===== src/rtl/ram.sv =====
// ============================================================================
// Module      : ram
// Description : Single-port MEM_DEPTH x 8 synchronous RAM driven by 10-bit
//               command words {opcode[1:0], payload[7:0]} from an SPI slave.
//               Define RAM_MEM_CLEAR_EN to also zero MEM during reset.
// Revision    : 1.0 - initial release
// ============================================================================
`default_nettype none

module ram #(
  parameter int MEM_DEPTH = 256,
  parameter int ADDR_SIZE = 8
) (
  input  logic                 clk,
  input  logic                 rst_n,
  input  logic [ADDR_SIZE+1:0] din,
  input  logic                 rx_valid,
  output logic [ADDR_SIZE-1:0] dout,
  output logic                 tx_valid
);

  localparam logic [1:0] c_OP_SET_WR_ADDR = 2'b00;
  localparam logic [1:0] c_OP_WRITE_DATA  = 2'b01;
  localparam logic [1:0] c_OP_SET_RD_ADDR = 2'b10;
  localparam logic [1:0] c_OP_READ_DATA   = 2'b11;

  logic [ADDR_SIZE-1:0] MEM [0:MEM_DEPTH-1];
  logic [ADDR_SIZE-1:0] wr_addr;
  logic [ADDR_SIZE-1:0] rd_addr;

  wire [1:0]           w_opcode  = din[ADDR_SIZE+1:ADDR_SIZE];
  wire [ADDR_SIZE-1:0] w_payload = din[ADDR_SIZE-1:0];

  always_ff @(posedge clk) begin
    if (!rst_n) begin
      wr_addr  <= '0;
      rd_addr  <= '0;
      dout     <= '0;
      tx_valid <= 1'b0;
`ifdef RAM_MEM_CLEAR_EN
      for (int i = 0; i < MEM_DEPTH; i++) begin
        MEM[i] <= '0;
      end
`endif
    end else begin
      // tx_valid is a one-cycle strobe, re-asserted only by back-to-back reads
      tx_valid <= 1'b0;
      if (rx_valid) begin
        case (w_opcode)
          c_OP_SET_WR_ADDR: wr_addr <= w_payload;
          c_OP_WRITE_DATA:  MEM[wr_addr] <= w_payload;
          c_OP_SET_RD_ADDR: rd_addr <= w_payload;
          c_OP_READ_DATA: begin
            dout     <= MEM[rd_addr];
            tx_valid <= 1'b1;
          end
          default: ;
        endcase
      end
    end
  end

endmodule

`default_nettype wire


===== config.mk =====
export PLATFORM = ihp-sg13g2
export DESIGN_NAME = ram
export DESIGN_NICKNAME = d
export VERILOG_FILES = /design/src/rtl/ram.sv
export SDC_FILE = /design/constraint.sdc
export NUM_CORES = 2
export LEC_CHECK = 0
export BUFFER_PORTS_ARGS = -buffer_cell sg13g2_buf_1
export CAP_MARGIN = 5
export CORE_MARGIN = 35
export CORE_UTILIZATION = 25
export DETAILED_ROUTE_END_ITERATION = 10
export SLEW_MARGIN = 15
export SYNTH_ARGS = -nofsm -noshare
export SYNTH_HDL_FRONTEND = slang
export SYNTH_SLANG_ARGS = --single-unit

===== constraint.sdc =====
create_clock -name clk -period 3.2 [get_ports clk]
set_input_delay 0.96 -clock clk [delete_from_list [all_inputs] [get_ports clk]]
set_output_delay 0.96 -clock clk [all_outputs]
set_load 0.02 [all_outputs]

---- After elaboration in Yosys (flattened, before gate mapping) ----
Memories as Yosys holds them, arrays and structs flattened. A register that Yosys moved wholly into a read port is not among the register bits.
Cells that the tools add are included.
operators by class
  div/mod/pow operators ................... 0
  add/sub/neg operators ................... 0
  reductions and logical operators ........ 6
  order comparisons ....................... 0
  $mul .................................... 0
  shifts and indexed selects .............. 0
  mux-type cells .......................... 5
  bitwise gates (word level) .............. 0
  equal/unequal tests ..................... 3
operator list
  cell                                                 number
  AND reduction 2 bit                                  4
  two-way mux 1 bit                                    5
  equality test 2 bit, second input constant           2
  equality test 2 x 1 -> 1 bit, second input constant  1
  zero test 2 bit                                      1
  zero test 1 bit                                      1
word-level totals
  word-level logic and storage cells ...... 18
  memories ................................ 1
  memory bits (read-only) ................. 0
  register bits ........................... 17
  memory bits (writable) .................. 2048
  bits in latches ......................... 0
  output and inout bits ................... 9
memory list
  name  depth  width  rd ports  clocked after memory_dff  wr ports  line  text
  MEM   256    8      1         1                         1         27    logic [ADDR_SIZE-1:0] MEM [0:MEM_DEPTH-1];

---- Depth between registers and ports, before layout ----
  word-level depth ........................ 5
  gate-level depth with buffers ........... 13
  gate-level depth less buffers ........... 9

---- Least setup slack after synthesis ----
OpenSTA, ideal clock, no wires.
  path type ............................... input to register
  start ................................... in din[9]
  end ..................................... mem MEM[142][0]
  required time ........................... 3078 ps
  stages .................................. 12
  setup slack ............................. 1010 ps
  path buffers ............................ 6
  arrival ................................. 2067 ps
  cell sequence ........................... buf_8 > inv_2 > and4_1 > buf_8 > nand3b_1 > buf_4 > or2_1 > buf_8 > buf_16 > nor2_2 > buf_4 > mux2_1
between the ends
  cells in the longest elaborated chain, start to end .. 5
ends and longest elaborated chain
  what                                     line  text
  from (decl)                              16    input logic [ADDR_SIZE+1:0] din,
  equality test 2 x 1 -> 1 bit             49    case (w_opcode)
  two-way mux 1 bit                        49
  two-way mux 1 bit                        48    if (rx_valid) begin
  two-way mux 1 bit                        35    if (!rst_n) begin
  two-way mux 1 bit (not written as such)  51    c_OP_WRITE_DATA: MEM[wr_addr] <= w_payload;
  to (decl)                                27
No other way between the ends.

==> metrics.txt <==
status=complete, but fails checks; failing checks=max-fanout violations; most frequent cells in the layout=mux2_1 (2186), dfrbpq_1 (2073), tiehi (2073), buf_1 (773), mux4_1 (464); WL Metal2=195.2 mm; TritonCTS clock tree=done; fillers=46280; per-cell routed wire length=42.61 um; GRT Residual Overflow=0; mux cell area share after synthesis=31.24%; placer congestion estimate=0.4755; total track usage=5.747%; PnR worst setup slack=0.3617 ns; layout cell share with drive strength beyond 1=7.554%; largest family of logic cells by synthesized area=multiplexers; H-Tree Depth=6; latest clock arrival within the worst-skew pair=0.48 ns; xor/xnor share of the synthesized area=0%; most common cell after layout, fill and taps aside=mux2_1; Mapped Cells=6744; Core ar.=728700 sq um; die width=926.9 um; max-cap violation count=0; Hold Vio Cnt, Final=0; hpwl dp=298.2 mm; Max Fclk=352.3 MHz; clock skew=0.01999 ns; Synth Area per Inst=27.22 sq um; Crit. End Element=flop; Synth warnings=1; leakage power=33810 nW; vias in the first global route=62760; TritonRoute pass-1 iters=5; CTS buffer count=341; post-CTS sizing=0; Final Setup Violations=0; Critical Path Fanout Max=8; initial antenna violation count=7; #FFs+latches synth=2073; remaining routing DRC violations=0; I/O pin count=22; sequential-to-total area share from yosys stat=55.33%; Worst-Margin Slew=1.002 ns; Final min period=2.838 ns; worst r2r path cells=8; DP Worst Slack=0.01496 ns; Critical Path AT=3.20 ns; Post-Syn Area=183600 sq um; CTS Hold Bufs=0; post-CTS setup buffer count=0; Compound-Gate Fraction of Synth Area=2.104%; routed wl Metal4=10.47 mm; Clock transition at path regs=0.03 ns; antenna cell count=0; Die Y=926.9 um; DRT antenna net count=0; startpoint types=flop; Worst Path Class, Setup=flop to flop; Yosys cell types=37; setup TNS=0 ns; 1st-iter DRT viols=3016; max-slew violations=0; Port-buffer cells=21; buffer levels on the longest clock path=4; largest net degree at the start of global routing=17; # Taps=0; total die area=859100 sq um; nets@finish=9320; root buffer cell=buf_16; VDD IR max=14.07 mV; first-pass GRT wire length=555.0 mm; RSZ-0062 raised after global routing=no; number of vias per cell=6.250; Metal3 WL=190.2 mm; area share of and/or/nand/nor cells after synthesis=3.955%; Min-Delay Path Depth=1; Power Density=294.8 nW/um^2; Hold Slack=0.3128 ns; max-fanout violation count=1; Syn-to-layout area delta=14.05%; clock sink count=2073; Tcrit/Tclk final=88.70%; row cnt=225; Tot Pwr=61.71 mW; DRT Wirelength=397.1 mm; Hold WC Path Type=flop to flop; Slew HR=60.02%; via count=58240; Crit path required time=3.56 ns; Starting Density=25.19%
[cell usage after synthesis]
master | n | area (sq um)
nor2_1 | 109 | 791.1
inv_1 | 17 | 92.53
nand3b_1 | 4 | 50.80
nor3_2 | 5 | 81.65
nand2_1 | 200 | 1452
or2_1 | 13 | 117.9
nand3_1 | 51 | 462.7
a21o_1 | 9 | 114.3
buf_2 | 83 | 753.0
buf_8 | 215 | 5071
nor4_2 | 5 | 108.9
and4_1 | 4 | 58.06
o21ai_1 | 162 | 1470
nor3_1 | 26 | 235.9
a22oi_1 | 62 | 672.6
nor2b_1 | 20 | 181.4
nand2_2 | 71 | 772.9
a21oi_2 | 2 | 29.03
nor2_2 | 61 | 664.1
and2_1 | 39 | 353.8
a221oi_1 | 68 | 987.0
nor4_1 | 17 | 185.1
nand2b_1 | 140 | 1270
mux4_1 | 464 | 17680
and3_1 | 3 | 38.10
nor2b_2 | 2 | 25.40
buf_4 | 191 | 2772
inv_4 | 1 | 10.89
a21oi_1 | 65 | 589.7
nand4_1 | 31 | 337.5
mux2_1 | 2186 | 39660
buf_1 | 272 | 1974
tiehi | 1 | 7.258
dfrbpq_1 | 2073 | 101600
buf_16 | 62 | 2812
or4_1 | 5 | 72.58
inv_2 | 5 | 36.29
[cell families after synthesis]
family	after synthesis
buffers and inverters	846
other	1
and+or+nand+nor	806
AOI/OAI and AO/OA	368
muxes	2650
DFF	2073
[power by group]
| group | internal, mW | switching, mW | total, mW |
|---|---|---|---|
| Clock | 16.1 | 8.26 | 24.4 |
| Combinational | 0.766 | 1.23 | 2.00 |
| Sequential | 35.3 | 0.0470 | 35.3 |
| Total | 52.1 | 9.54 | 61.7 |
[critical path, stage by stage, from the launching register on]
cell and delay, ns:
dfrbpq_1 0.30, buf_1 0.24, buf_1 0.30, nor2_1 0.83
a22oi_1 0.52, a21oi_1 0.27, o21ai_1 0.10, a21o_1 0.12
nand3_1 0.04
[sequential cells by signal, summed over array words and instances, names as in the netlist]
signal    cells
MEM        2048
wr_addr       8
tx_valid      1
dout          8
rd_addr       8
[area by class of cell]
class / instances / area (sq um) / share of cell area, %
repair buffers: 971 / 8070 / 3.855
multi-input cells: 3824 / 68470 / 32.71
flip-flops and latches: 2073 / 101600 / 48.51
clock buffers: 354 / 16060 / 7.671
tie cells: 2073 / 15050 / 7.187
inverters: 23 / 139.7 / 0.06674
clock inverters: 1 / 5.443 / 0.002600
[final timing paths]
check,end,slack (ns),from
max,dout[6],0.36,rd_addr[1]
min reg2reg,MEM[32][6],0.31,MEM[32][6]
min,MEM[32][6],0.31,MEM[32][6]
max reg2reg,dout[6],0.36,rd_addr[1]
[metrics by stage]
step	area, sq um	util [%]	std cells
after floorplan	198600	-	8816
after global placement	193300	26.52	8963
after detailed placement	193300	26.52	8964
after CTS	209300	28.73	9319
after global routing	209300	28.73	9319
final	209300	28.73	9319
[routing by layer]
| layer | vias up | share of wire, % | GRT usage, % |
|---|---|---|---|
| Metal1 | 29680 | - | - |
| Metal2 | 27390 | 49 | 12.85 |
| Metal3 | 1119 | 48 | 10.17 |
| Metal4 | 46 | 2.6 | 0.1205 |
| Metal5 | - | 0.29 | 0.04348 |
Note: power is estimated with default switching activity, not from simulation.
